**config.mk**
```make
export PLATFORM = asap7
export DESIGN_NAME = mem_stage
export DESIGN_NICKNAME = d
export VERILOG_FILES = /design/src/rtl/mem_stage.sv
export SDC_FILE = /design/constraint.sdc
export NUM_CORES = 1
export LEC_CHECK = 0
export BUFFER_PORTS_ARGS = -buffer_cell BUFx4_ASAP7_75t_R
export CAP_MARGIN = 20
export CORE_AREA = 1 1 13.2 13.4
export CORNER = WC
export CTS_CLUSTER_SIZE = 14
export DETAILED_ROUTE_END_ITERATION = 10
export DIE_AREA = 0 0 14.2 14.4
export MAX_ROUTING_LAYER = M5
export PLACE_DENSITY = 0.75
export REMOVE_ABC_BUFFERS = 1
export SKIP_LAST_GASP = 1
export SLEW_MARGIN = 0
export SYNTH_ARGS = -nofsm -noshare
export SYNTH_HDL_FRONTEND = slang
export SYNTH_SLANG_ARGS = --single-unit
```
**constraint.sdc**
```tcl
# times in ps, capacitances in fF
create_clock -name clk -period 470 [get_ports clk]
set_input_delay 47 -clock clk [delete_from_list [all_inputs] [get_ports clk]]
set_output_delay 47 -clock clk [all_outputs]
set_load 2 [all_outputs]
```
**src/rtl/mem_stage.sv**
```systemverilog
// mem_stage -- memory-access stage of a 5-stage MIPS pipeline.
//
// Takes the EX/MEM register outputs, resolves branches combinationally,
// runs loads/stores against a single-port data memory through a
// req/ready handshake, stalls the upstream pipeline while an access is
// outstanding, and registers the MEM/WB bundle for write-back.
//
// Handshake: the stage holds mem_req high with stable mem_we/mem_addr/
// mem_wdata from the first WAIT cycle until the cycle in which mem_ready=1
// (inclusive) or the timeout cycle. mem_rdata is sampled only in a cycle
// where mem_req=1 and mem_ready=1. mem_ready seen while mem_req=0 is ignored.
//
// Ports:
//   clk, reset           rising-edge clock, asynchronous active-low reset
//   controlBits[4:0]     {RegWrite, MemtoReg, Branch, MemRead, MemWrite}
//   addResultado         branch target
//   resultadoULA         ALU result / memory address
//   saidaRead            store data
//   saidaMux5b           destination register
//   zero                 ALU zero flag
//   pc_src, pc_target    branch decision and target (combinational)
//   stall                freeze upstream stages this cycle (combinational)
//   mem_req, mem_we,
//   mem_addr, mem_wdata  data-memory request side
//   mem_rdata, mem_ready data-memory response side
//   wb_ctrl, wb_rdata,
//   wb_alu, wb_rd        registered MEM/WB bundle
//   err                  sticky access-timeout flag
//   state_dbg            current FSM state (0 = IDLE, 1 = WAIT)

module mem_stage #(
    parameter int TIMEOUT = 15
) (
    input  logic        clk,
    input  logic        reset,
    input  logic [4:0]  controlBits,
    input  logic [31:0] addResultado,
    input  logic [31:0] resultadoULA,
    input  logic [31:0] saidaRead,
    input  logic [4:0]  saidaMux5b,
    input  logic        zero,
    output logic        pc_src,
    output logic [31:0] pc_target,
    output logic        stall,
    output logic        mem_req,
    output logic        mem_we,
    output logic [31:0] mem_addr,
    output logic [31:0] mem_wdata,
    input  logic [31:0] mem_rdata,
    input  logic        mem_ready,
    output logic [1:0]  wb_ctrl,
    output logic [31:0] wb_rdata,
    output logic [31:0] wb_alu,
    output logic [4:0]  wb_rd,
    output logic        err,
    output logic [0:0]  state_dbg
);

    localparam int CW = $clog2(TIMEOUT + 1);

    localparam logic [0:0] S_IDLE = 1'b0;
    localparam logic [0:0] S_WAIT = 1'b1;

    logic [0:0]    state;
    logic [CW-1:0] cnt;
    logic          memop;
    logic          is_write;
    logic          timed_out;

    assign memop     = controlBits[1] | controlBits[0];
    // MemWrite wins when both MemRead and MemWrite are set.
    assign is_write  = controlBits[0];
    assign timed_out = (state == S_WAIT) && !mem_ready && (cnt == CW'(TIMEOUT - 1));

    assign pc_src    = controlBits[2] & zero;
    assign pc_target = addResultado;

    assign mem_we    = is_write;
    assign mem_addr  = resultadoULA;
    assign mem_wdata = saidaRead;
    assign state_dbg = state;

    always_comb begin
        mem_req = 1'b0;
        stall   = 1'b0;
        if (state == S_IDLE) begin
            // The request is issued one cycle after arrival, so IDLE only stalls.
            stall = memop;
        end else begin
            mem_req = 1'b1;
            // Release upstream on completion, and also on the timeout cycle so
            // the dropped instruction does not wedge the pipeline.
            stall = !mem_ready && !timed_out;
        end
    end

    always_ff @(posedge clk or negedge reset) begin
        if (!reset) begin
            state    <= S_IDLE;
            cnt      <= '0;
            err      <= 1'b0;
            wb_ctrl  <= 2'b00;
            wb_rdata <= 32'h0;
            wb_alu   <= 32'h0;
            wb_rd    <= 5'd0;
        end else begin
            case (state)
                S_IDLE: begin
                    if (memop) begin
                        state   <= S_WAIT;
                        cnt     <= '0;
                        wb_ctrl <= 2'b00;
                    end else begin
                        wb_ctrl <= controlBits[4:3];
                        wb_alu  <= resultadoULA;
                        wb_rd   <= saidaMux5b;
                    end
                end
                S_WAIT: begin
                    if (mem_ready) begin
                        state   <= S_IDLE;
                        wb_ctrl <= controlBits[4:3];
                        wb_alu  <= resultadoULA;
                        wb_rd   <= saidaMux5b;
                        if (!is_write) begin
                            wb_rdata <= mem_rdata;
                        end
                    end else if (timed_out) begin
                        // Abandon the access: the instruction becomes a bubble.
                        state   <= S_IDLE;
                        err     <= 1'b1;
                        wb_ctrl <= 2'b00;
                    end else begin
                        cnt     <= cnt + CW'(1);
                        wb_ctrl <= 2'b00;
                    end
                end
                default: begin
                    state <= S_IDLE;
                end
            endcase
        end
    end

endmodule

```
==> results by group, run 1 <==
Timing
  • Clock Skews: 6.29 ps
  • Pin slew with the least headroom to its limit: 161 ps
  • Hold Vio Cnt, Final: 0
  • Final slew viol count: 0
  • Final WS setup: 16.0 ps
  • Setup Viol. Count Final: 0
  • Worst slew margin: 49.6%
  • Unrepaired setup endpoints after global routing: false
  • Max Fclk: 2.20 GHz
  • Final Critical Period: 454 ps
  • Period utilisation layout: 96.6%

Detailed routing
  • Via Count: 4,681
  • # DRC: 0
  • DRT Pass-1 Iters: 3
  • Routed len/inst: 2.35 um
  • Initial detailed-routing violation count: 206
  • Vias per cell: 6.02
  • Remaining antenna violation count: 0
  • Routed WL: 1830 um

Synth
  • Area leader, netlist: DFFASRHQNx1
  • Yosys reg bits: 77
  • Area share of and/or/nand/nor cells after synthesis: 13.2%
  • Area share of fa/ha/maj cells after synthesis: 0%
  • Distinct cell type count after synthesis: 20
  • Largest cells by area after synthesis: DFFASRHQNx1, BUFx2, AO21x1, AND3x1, INVx1
  • Main combinational cell family by area after synthesis: buffers and inverters
  • Post-synthesis xor/xnor area fraction: 0%
  • Netlist area before placement: 57.6 um2
  • Compound-Gate Fraction of Synth Area: 13.0%
  • Ys async rst share: 100%
  • Synth Instances: 442
  • Mean post-synth cell area: 0.130 um2
  • Count leader, synth: BUFx2
  • Post-synth top flop: DFFASRHQNx1
  • Area share of the largest cell type after synthesis: 50.7%
  • Ys Warns: 1
  • Post-synth top cells: BUFx2, INVx1, DFFASRHQNx1, AO21x1, AND3x1
  • Register area share after synthesis: 50.7%

Setup path
  • Setup crit end kind: output pin
  • CP max FO: 5
  • Worst Setup SP: cnt[2]$_DFFE_PN0P_
  • Crit path capture: stall
  • Reg2reg setup slack: 53 ps
  • R2r worst-path depth: 6
  • FF-to-FF Start: state_dbg$_DFF_PN0_
  • Worst EP arrival: 407 ps
  • Kind of critical path: flop to output pin
  • Worst EP required: 423 ps
  • Setup crit start kind: flop
  • R2R Path End: wb_alu[14]$_DFFE_PN0P_

Clock tree
  • TritonCTS clock tree: built
  • Clock Latency Late Sink: 92 ps
  • H-Tree Depth: 3
  • Clock-pin slew on the worst setup and hold paths: 33 ps
  • CTS max path bufs: 2
  • Num CTS Buffers: 9
  • Sink Count: 77
  • Root Driver: BUFx4

Die
  • Core area: 148 um2
  • Die area: 204 um2
  • Die width: 14.2 um
  • Starting Density: 39.0%
  • Row cnt: 45
  • IO Count: 315
  • DIE HEIGHT: 14.4 um

Final layout
  • Fin nets: 825
  • Synth-to-Final Area Change: 40.3%
  • Footprint of the multi-input gates: 15.1 um2
  • Finished Core Util: 54.8%
  • Storage element area: 29.2 um2
  • Final Instance Area: 80.8 um2
  • FILL cells: 694
  • Number of diodes: 0
  • Share of cells above drive strength 1: 45.7%

Placement
  • Port Buffer Count: 186
  • DP Wirelength: 1390 um
  • GP Congestion: 0.632
  • Post-DP Area: 73.5 um2
  • Pre-CTS setup slack: 76.2 ps

GRT
  • Vias in the first global route: 4,466
  • Remaining Overflow, GRT: 0
  • Global-route wire length before repair: 2640 um
  • Largest net degree at the start of global routing: 50
  • GRT Total Usage: 13.9%

Worst hold path
  • Hold Crit Class: input pin to flop
  • Hold Path Stages: 4
  • Hold path start: mem_rdata[1]

Pwr
  • Pwr dens: 7800 nW/um2
  • Maximum vdd drop: 2.24 mV
  • Leakage: 841 nW

Outcome
  • Status: completed

Flow run
  • Max Cap Viol: 0
placed cells by master (no fill, tap or decap), drive strengths merged:
master	n
AND2	6
AND3	41
AO21	74
AO221	1
BUF	283
DFFASRHQN	77
INV	83
NAND2	3
NOR2	34
OA21	3
OA211	1
OA31	1
OR2	1
OR3	2
TIEHI	77
layer usage:
layer  wire length [um]  track usage (%)
M2                  605             21.5
M3                  608             14.6
M4                  480             14.5
M5                  133             4.39
M6                    0                -
M7                    0                -
report_power, final:
| part | leakage [nW] | switching [mW] | internal [mW] |
|---|---|---|---|
| Clock | 28.9 | 0.0498 | 0.0471 |
| Sequential | 178 | 0.0259 | 0.207 |
| Combinational | 634 | 0.132 | 0.168 |
| Total | 841 | 0.208 | 0.422 |
critical path, stage by stage, from the launching register on:
cell and delay [ps]:
DFFASRHQNx1 110, OR2x2 48, OA31x2 45, NOR2x1 38, INVx1 26, BUFx4 47
timing repair:
action | CTS | global route
gates cloned | 0 | 0
hold endpoints to repair | 113 | 1
resized for setup | 0 | 1
hold buffers | 71 | 1
endpoints found under the setup margin | 1 | 1
setup buffers | 3 | 2
logic make-up after synthesis:
group	Yosys count
buf+inv	197
simple gates	87
compound gates	80
flops	77
other cells	1
area by class of cell:
class / count / share of cell area, %
Sequential cell: 77 / 36.1
Tap cell: 90 / 3.25
Multi-Input combinational cell: 167 / 18.6
Clock inverter: 3 / 0.271
Timing Repair Buffer: 271 / 31.3
Tie cell: 77 / 4.17
Clock buffer: 12 / 1.82
Inverter: 80 / 4.40
metrics by stage:
step	total power [mW]	hold slack, ps	TNS, ps	instances
3_3_place_gp	0.521	88.1	0	685
2_1_floorplan	0.394	18.8	-10273	401
6_report	0.631	14.5	0	777
3_5_place_dp	0.525	87.5	0	685
5_1_grt	0.654	7.76	0	777
4_1_cts	0.631	3.98	0	774
state kept, by name, summed over array words and instances, names as in the netlist:
name	flops
wb_rd	5
state_dbg	1
wb_alu	32
err	1
cnt	4
wb_ctrl	2
wb_rdata	32
worst min-delay path by stage:
stage,slack (ps),end
2_1_floorplan,19,cnt[0]$_DFFE_PN0P_
5_1_grt,8,wb_rdata[1]$_DFFE_PN0P_
3_5_place_dp,88,wb_rdata[17]$_DFFE_PN0P_
3_3_place_gp,88,wb_rdata[17]$_DFFE_PN0P_
4_1_cts,4,wb_rdata[17]$_DFFE_PN0P_
6_report,14,wb_rdata[1]$_DFFE_PN0P_
Power figures use the tool's default switching activity.
==> inputs of run 2 (changes only) <==
--- a/config.mk
+++ b/config.mk
@@ -9,6 +9,7 @@
 export CAP_MARGIN = 20
 export CORE_AREA = 1 1 13.2 13.4
 export CORNER = WC
+export CTS_BUF_LIST = BUFx4_ASAP7_75t_R BUFx8_ASAP7_75t_R
 export CTS_CLUSTER_SIZE = 14
 export DETAILED_ROUTE_END_ITERATION = 10
 export DIE_AREA = 0 0 14.2 14.4
@@ -16,7 +17,6 @@
 export PLACE_DENSITY = 0.75
 export REMOVE_ABC_BUFFERS = 1
 export SKIP_LAST_GASP = 1
-export SLEW_MARGIN = 0
 export SYNTH_ARGS = -nofsm -noshare
 export SYNTH_HDL_FRONTEND = slang
 export SYNTH_SLANG_ARGS = --single-unit
==> run 2 against run 1 <==
- power fell by 1.1%
- flip-flop and latch count did not move
- setup slack about the same
- worst hold slack worse by 0.43 ps
- cell count is the same
- sequential power about the same
- largest cell class unchanged
- non-clock buffer count is the same
- critical endpoint unchanged
- combinational power about the same
- critical path type unchanged
- highest routed layer unchanged
==> results by group, run 2 (synthesis gave the netlist of run 1 again) <==
Timing
  • Hold Vio Cnt, Final: 0 (unchanged)
  • Max Fclk: 2.20 GHz (about the same)
  • Final Critical Period: 454 ps (+0.0195 ps)
  • Final slew viol count: 0 (unchanged)
  • Clock Skews: 6.33 ps (+0.0447 ps)
  • Period utilisation layout: 96.6% (about the same)
  • Worst slew margin: 49.6% (-0.053 points)
  • Pin slew with the least headroom to its limit: 161 ps (+0.170 ps)
  • Unrepaired setup endpoints after global routing: false
  • Setup Viol. Count Final: 0 (unchanged)

Pwr
  • Tot Pwr: 0.624 mW (-1.1%)
  • Maximum vdd drop: 2.23 mV (about the same)
  • Pwr dens: 7730 nW/um2 (-0.89%)
  • Clk network pwr share: 14.5% (-0.9 points)
  • Reg power frac: 37.4% (+0.4 points)
  • Logic pwr share: 48.1% (+0.5 points)
  • Total net switching power: 0.207 mW (about the same)
  • Internal power: 0.416 mW (-1.5%)
  • Leakage: 837 nW (-0.42%)
  • Net Sw Frac: 33.2% (+0.32 points)

Clock tree
  • Root Driver: BUFx4
  • CTS max path bufs: 2 (unchanged)
  • H-Tree Depth: 3 (unchanged)
  • TritonCTS clock tree: built
  • Clock-pin slew on the worst setup and hold paths: 33 ps (about the same)
  • Clock Latency Late Sink: 92 ps (about the same)
  • Num CTS Buffers: 9 (unchanged)
  • Sink Count: 77 (unchanged)

Final layout
  • Final Instance Area: 80.7 um2 (-0.18%)
  • Fin nets: 825 (unchanged)
  • Share of cells above drive strength 1: 45.7% (unchanged)
  • Most common cell after layout, fill and taps aside: BUFx4
  • Finished Core Util: 54.7% (-0.099 points)
  • Synth-to-Final Area Change: 40.1%
  • Number of diodes: 0 (unchanged)
  • Largest registers: wb_alu x32, wb_rdata x32, wb_rd x5
  • Most frequent cells in the layout: BUFx4, BUFx2, INVx1, DFFASRHQNx1, TIEHIx1

Setup path
  • Worst EP required: 423 ps (about the same)
  • Kind of critical path: flop to output pin
  • CP max FO: 5 (unchanged)
  • Worst EP arrival: 407 ps (about the same)
  • Setup crit end kind: output pin
  • Setup crit start kind: flop
  • Reg2reg setup slack: 54 ps (about the same)

GRT
  • Vias in the first global route: 4,466 (unchanged)
  • Global-route wire length before repair: 2640 um (unchanged)
  • Remaining Overflow, GRT: 0 (unchanged)
  • Largest net degree at the start of global routing: 50 (unchanged)
  • GRT Total Usage: 13.9% (unchanged)

Die
  • DIE HEIGHT: 14.4 um (unchanged)
  • Die area: 204 um2 (unchanged)
  • Row cnt: 45 (unchanged)
  • Starting Density: 39.0% (unchanged)
  • IO Count: 315 (unchanged)
  • Core area: 148 um2 (unchanged)
  • Die width: 14.2 um (unchanged)

Worst hold path
  • Hold Crit Class: input pin to flop

Detailed routing
  • Vias per cell: 6.00 (-0.34%)
  • Routed WL: 1830 um (-0.11%)
  • M3 wire len: 607 um (-0.16%)
  • Via Count: 4,665 (-0.34%)
  • # DRC: 0 (unchanged)
  • Remaining antenna violation count: 0 (unchanged)
  • WL M4: 479 um (-0.21%)
  • Initial detailed-routing violation count: 203 (-1.5%)
  • M2 WL: 606 um (+0.17%)
  • DRT Pass-1 Iters: 3 (unchanged)
  • Routed len/inst: 2.35 um (-0.11%)

Outcome
  • Status: completed

Placement
  • Port Buffer Count: 186 (unchanged)
  • Post-DP Area: 73.5 um2 (unchanged)
  • GP Congestion: 0.632 (unchanged)
  • DP Wirelength: 1390 um (unchanged)

Flow run
  • Max Cap Viol: 0 (unchanged)
[run 2: cell types whose count changed in the layout (fill, tap and decap cells not counted)]
cell    before  now
BUFx10       1    0
INVx2        1    2
[run 2: path summary, 6_finish.rpt]
check	from	end	cells past startpoint
worst max-delay path	cnt[2]$_DFFE_PN0P_	stall	5
worst min-delay path	mem_rdata[1]	wb_rdata[1]$_DFFE_PN0P_	4
worst max register to register	state_dbg$_DFF_PN0_	wb_alu[14]$_DFFE_PN0P_	6
worst min register to register	err$_DFFE_PN0P_	err$_DFFE_PN0P_	2
max in group asynchronous	reset	err$_DFFE_PN0P_	4
min in group asynchronous	reset	wb_rdata[17]$_DFFE_PN0P_	3
[run 2: timing repair]
| item | in CTS | in global routing |
|---|---|---|
| setup buffers | 3 | 2 |
| gates resized for setup | 0 | 1 |
| endpoints found under the setup margin | 1 | 1 |
| endpoints found under the hold margin | 113 | 1 |
| hold buffers | 71 | 1 |
[run 2: area by class of cell]
class | count | area, um2
Tap cell | 90 | 2.62
Fill cell | 697 | 66.9
Inverter | 80 | 3.56
Clock buffer | 11 | 1.27
Multi-Input combinational cell | 167 | 15.1
Tie cell | 77 | 3.37
Timing Repair Buffer | 271 | 25.3
Sequential cell | 77 | 29.2
Clock inverter | 4 | 0.277
[run 2: stage by stage]
step	setup TNS (ps)	worst slack, ps	hold WS [ps]	std cells
final	0	16.0	14.0	777
after global routing	0	0.367	7.77	777
after CTS	0	2.10	3.98	774
after detailed placement	0	76.2	87.5	685
after global placement	0	79.4	88.1	685
after floorplan	-10273	-173	18.8	401
[run 2: power by group through the flow]
stage	combinational [mW]	clock [mW]	sequential (mW)
final	0.300	0.0903	0.233
after global routing	0.315	0.0967	0.236
after CTS	0.299	0.0921	0.234
after detailed placement	0.285	0	0.239
after global placement	0.283	0	0.238
after floorplan	0.159	0	0.235
[run 2: worst max-delay path, stage by stage (launching register included)]
cell and delay [ps]:
DFFASRHQNx1 110, OR2x2 48, OA31x2 45, NOR2x1 38, INVx1 26, BUFx4 47
[run 2: layer usage]
layer	up-vias	share of wire, %	global-route usage, %
M7	-	0	-
M6	0	0	-
M5	0	7.3	4.39
M4	207	26	14.5
M3	456	33	14.6
M2	2340	33	21.5
M1	1662	-	-
==> inputs of run 3 (changes only) <==
--- a/config.mk
+++ b/config.mk
@@ -14,7 +14,7 @@
 export DETAILED_ROUTE_END_ITERATION = 10
 export DIE_AREA = 0 0 14.2 14.4
 export MAX_ROUTING_LAYER = M5
-export PLACE_DENSITY = 0.75
+export PLACE_DENSITY = 0.76
 export REMOVE_ABC_BUFFERS = 1
 export SKIP_LAST_GASP = 1
 export SYNTH_ARGS = -nofsm -noshare
==> run 3 against run 2 <==
- design area is 0.45% higher
- global-route usage is 0.65 points higher
- fmax is 3.7% higher
- sequential power hardly changed
- critical endpoint unchanged
==> results by group, run 3 (synthesis gave the netlist of run 1 again) <==
Timing
  • WHS: 11.1 ps (-2.95 ps)
  • Hold Vio Cnt, Final: 0 (unchanged)
  • Final slew viol count: 0 (unchanged)
  • Setup Viol. Count Final: 0 (unchanged)
  • Max Fclk: 2.28 GHz (+3.7%)
  • Worst slew margin: 53.3% (+3.7 points)
  • Final Critical Period: 438 ps (-16.1 ps)
  • Period utilisation layout: 93.2% (-3.4 points)
  • Unrepaired setup endpoints after global routing: false
  • Pin slew with the least headroom to its limit: 150 ps (-11.8 ps)
  • Clock Skews: 6.23 ps (-0.100 ps)

Final layout
  • Most frequent cells in the layout: BUFx4, BUFx2, INVx1, DFFASRHQNx1, TIEHIx1
  • Largest registers: wb_alu x32, wb_rdata x32, wb_rd x5
  • Number of diodes: 0 (unchanged)
  • Fin nets: 829 (+0.48%)
  • Most common cell after layout, fill and taps aside: BUFx4
  • FILL cells: 711 (+2.0%)
  • Share of cells above drive strength 1: 46.2% (+0.46 points)
  • Finished Core Util: 54.9% (+0.25 points)
  • Synth-to-Final Area Change: 40.7%
  • Non-filler cells in the finished layout: 781 (+0.51%)

Die
  • Die area: 204 um2 (unchanged)
  • Row cnt: 45 (unchanged)
  • Core area: 148 um2 (unchanged)
  • DIE HEIGHT: 14.4 um (unchanged)
  • Starting Density: 39.0% (unchanged)
  • IO Count: 315 (unchanged)
  • Die width: 14.2 um (unchanged)

Placement
  • DP Wirelength: 1450 um (+4.5%)
  • Placed Cells incl. Taps: 688 (+0.44%)
  • Port Buffer Count: 186 (unchanged)
  • GP Congestion: 0.625 (-1.2%)

Detailed routing
  • Routed len/inst: 2.44 um (+3.7%)
  • Routed WL: 1900 um (+4.2%)
  • Initial detailed-routing violation count: 112 (-45%)
  • Vias per cell: 6.10 (+1.6%)
  • Remaining antenna violation count: 0 (unchanged)
  • DRT Pass-1 Iters: 4 (+1)
  • Via Count: 4,763 (+2.1%)
  • # DRC: 0 (unchanged)

Pwr
  • Leakage: 846 nW (+1.1%)
  • Pwr dens: 7700 nW/um2 (-0.45%)
  • Maximum vdd drop: 2.05 mV (-8.3%)

Clock tree
  • Sink Count: 77 (unchanged)
  • H-Tree Depth: 3 (unchanged)
  • CTS max path bufs: 2 (unchanged)
  • Num CTS Buffers: 9 (unchanged)
  • Clock Latency Late Sink: 90 ps (about the same)
  • Root Driver: BUFx4
  • TritonCTS clock tree: built
  • Clock-pin slew on the worst setup and hold paths: 34 ps (about the same)

Flow run
  • Max Cap Viol: 0 (unchanged)

Setup path
  • Setup crit end kind: output pin
  • Worst EP required: 423 ps (about the same)
  • Setup crit start kind: flop
  • Worst EP arrival: 391 ps (-16 ps)
  • CP max FO: 5 (unchanged)
  • Kind of critical path: flop to output pin

GRT
  • Remaining Overflow, GRT: 0 (unchanged)
  • GRT Total Usage: 14.6% (+0.65 points)
  • Largest net degree at the start of global routing: 41 (-18%)
  • Global-route wire length before repair: 2730 um (+3.6%)
  • Vias in the first global route: 4,546 (+1.8%)

Outcome
  • Status: completed

Worst hold path
  • Hold Crit Class: input pin to flop
run 3: changes by cell type in the layout (fill, tap and decap cells not counted), moves of 2 or more:
cell and change:
BUFx4 +3, BUFx3 +2, BUFx5 +2, INVx3 -3
run 3: final timing paths:
kind / startpoint / cells past startpoint / end / slack, ps
max reg2reg: state_dbg$_DFF_PN0_ / 6 / wb_alu[18]$_DFFE_PN0P_ / 48
min reg2reg: err$_DFFE_PN0P_ / 2 / err$_DFFE_PN0P_ / 99
max: cnt[2]$_DFFE_PN0P_ / 5 / stall / 32
max in group asynchronous: reset / 4 / wb_rdata[24]$_DFFE_PN0P_ / 300
min in group asynchronous: reset / 3 / wb_rdata[18]$_DFFE_PN0P_ / 17
min: mem_rdata[1] / 4 / wb_rdata[1]$_DFFE_PN0P_ / 11
run 3: area by class of cell:
type	count	area (um2)	area share [%]
inverters	80	3.56	4.39
multi-input cells	167	15.1	18.7
repair buffers	275	25.7	31.7
clock inverters	2	0.117	0.144
tie cells	77	3.37	4.15
clock buffers	13	1.40	1.73
well taps	90	2.62	3.24
flip-flops and latches	77	29.2	36.0
run 3: report_power, final:
group	total, mW	leakage [nW]	internal [mW]	switching, mW
sequential	0.233	178	0.207	0.0257
clock	0.0889	24.5	0.0421	0.0467
combinational	0.302	644	0.169	0.132
run 3: metal layers:
layer  wire, um  global-route usage [%]  up-vias
M1            -                       -     1670
M7            0                       -        -
M5          162                    5.85        0
M4          510                    14.4      232
M3          602                    14.6      491
M6            0                       -        0
M2          627                    22.8     2370
run 3: repair_timing:
action / in CTS / in global routing
endpoints found under the setup margin: 1 / 1
hold buffers: 73 / 0
gates resized for setup: 0 / 2
hold endpoints to repair: 107 / 0
gates cloned: 0 / 0
setup buffers: 3 / 2
run 3: worst max-delay path, stage by stage (launching register included):
cell         delay [ps]
DFFASRHQNx1         108
OR2x2                48
OA31x2               48
NOR2x2               29
INVx1                21
BUFx4                45
run 3: per-stage QoR:
step | power [mW] | area [um2] | setup TNS, ps | setup WS, ps
5_1_grt | 0.648 | 81.1 | 0 | 15.6
3_3_place_gp | 0.522 | 73.8 | 0 | 74.9
3_5_place_dp | 0.526 | 73.8 | 0 | 63.0
6_report | 0.624 | 81.1 | 0 | 32.1
4_1_cts | 0.625 | 80.8 | 0 | 0.993
2_1_floorplan | 0.394 | 51.2 | -10273 | -173
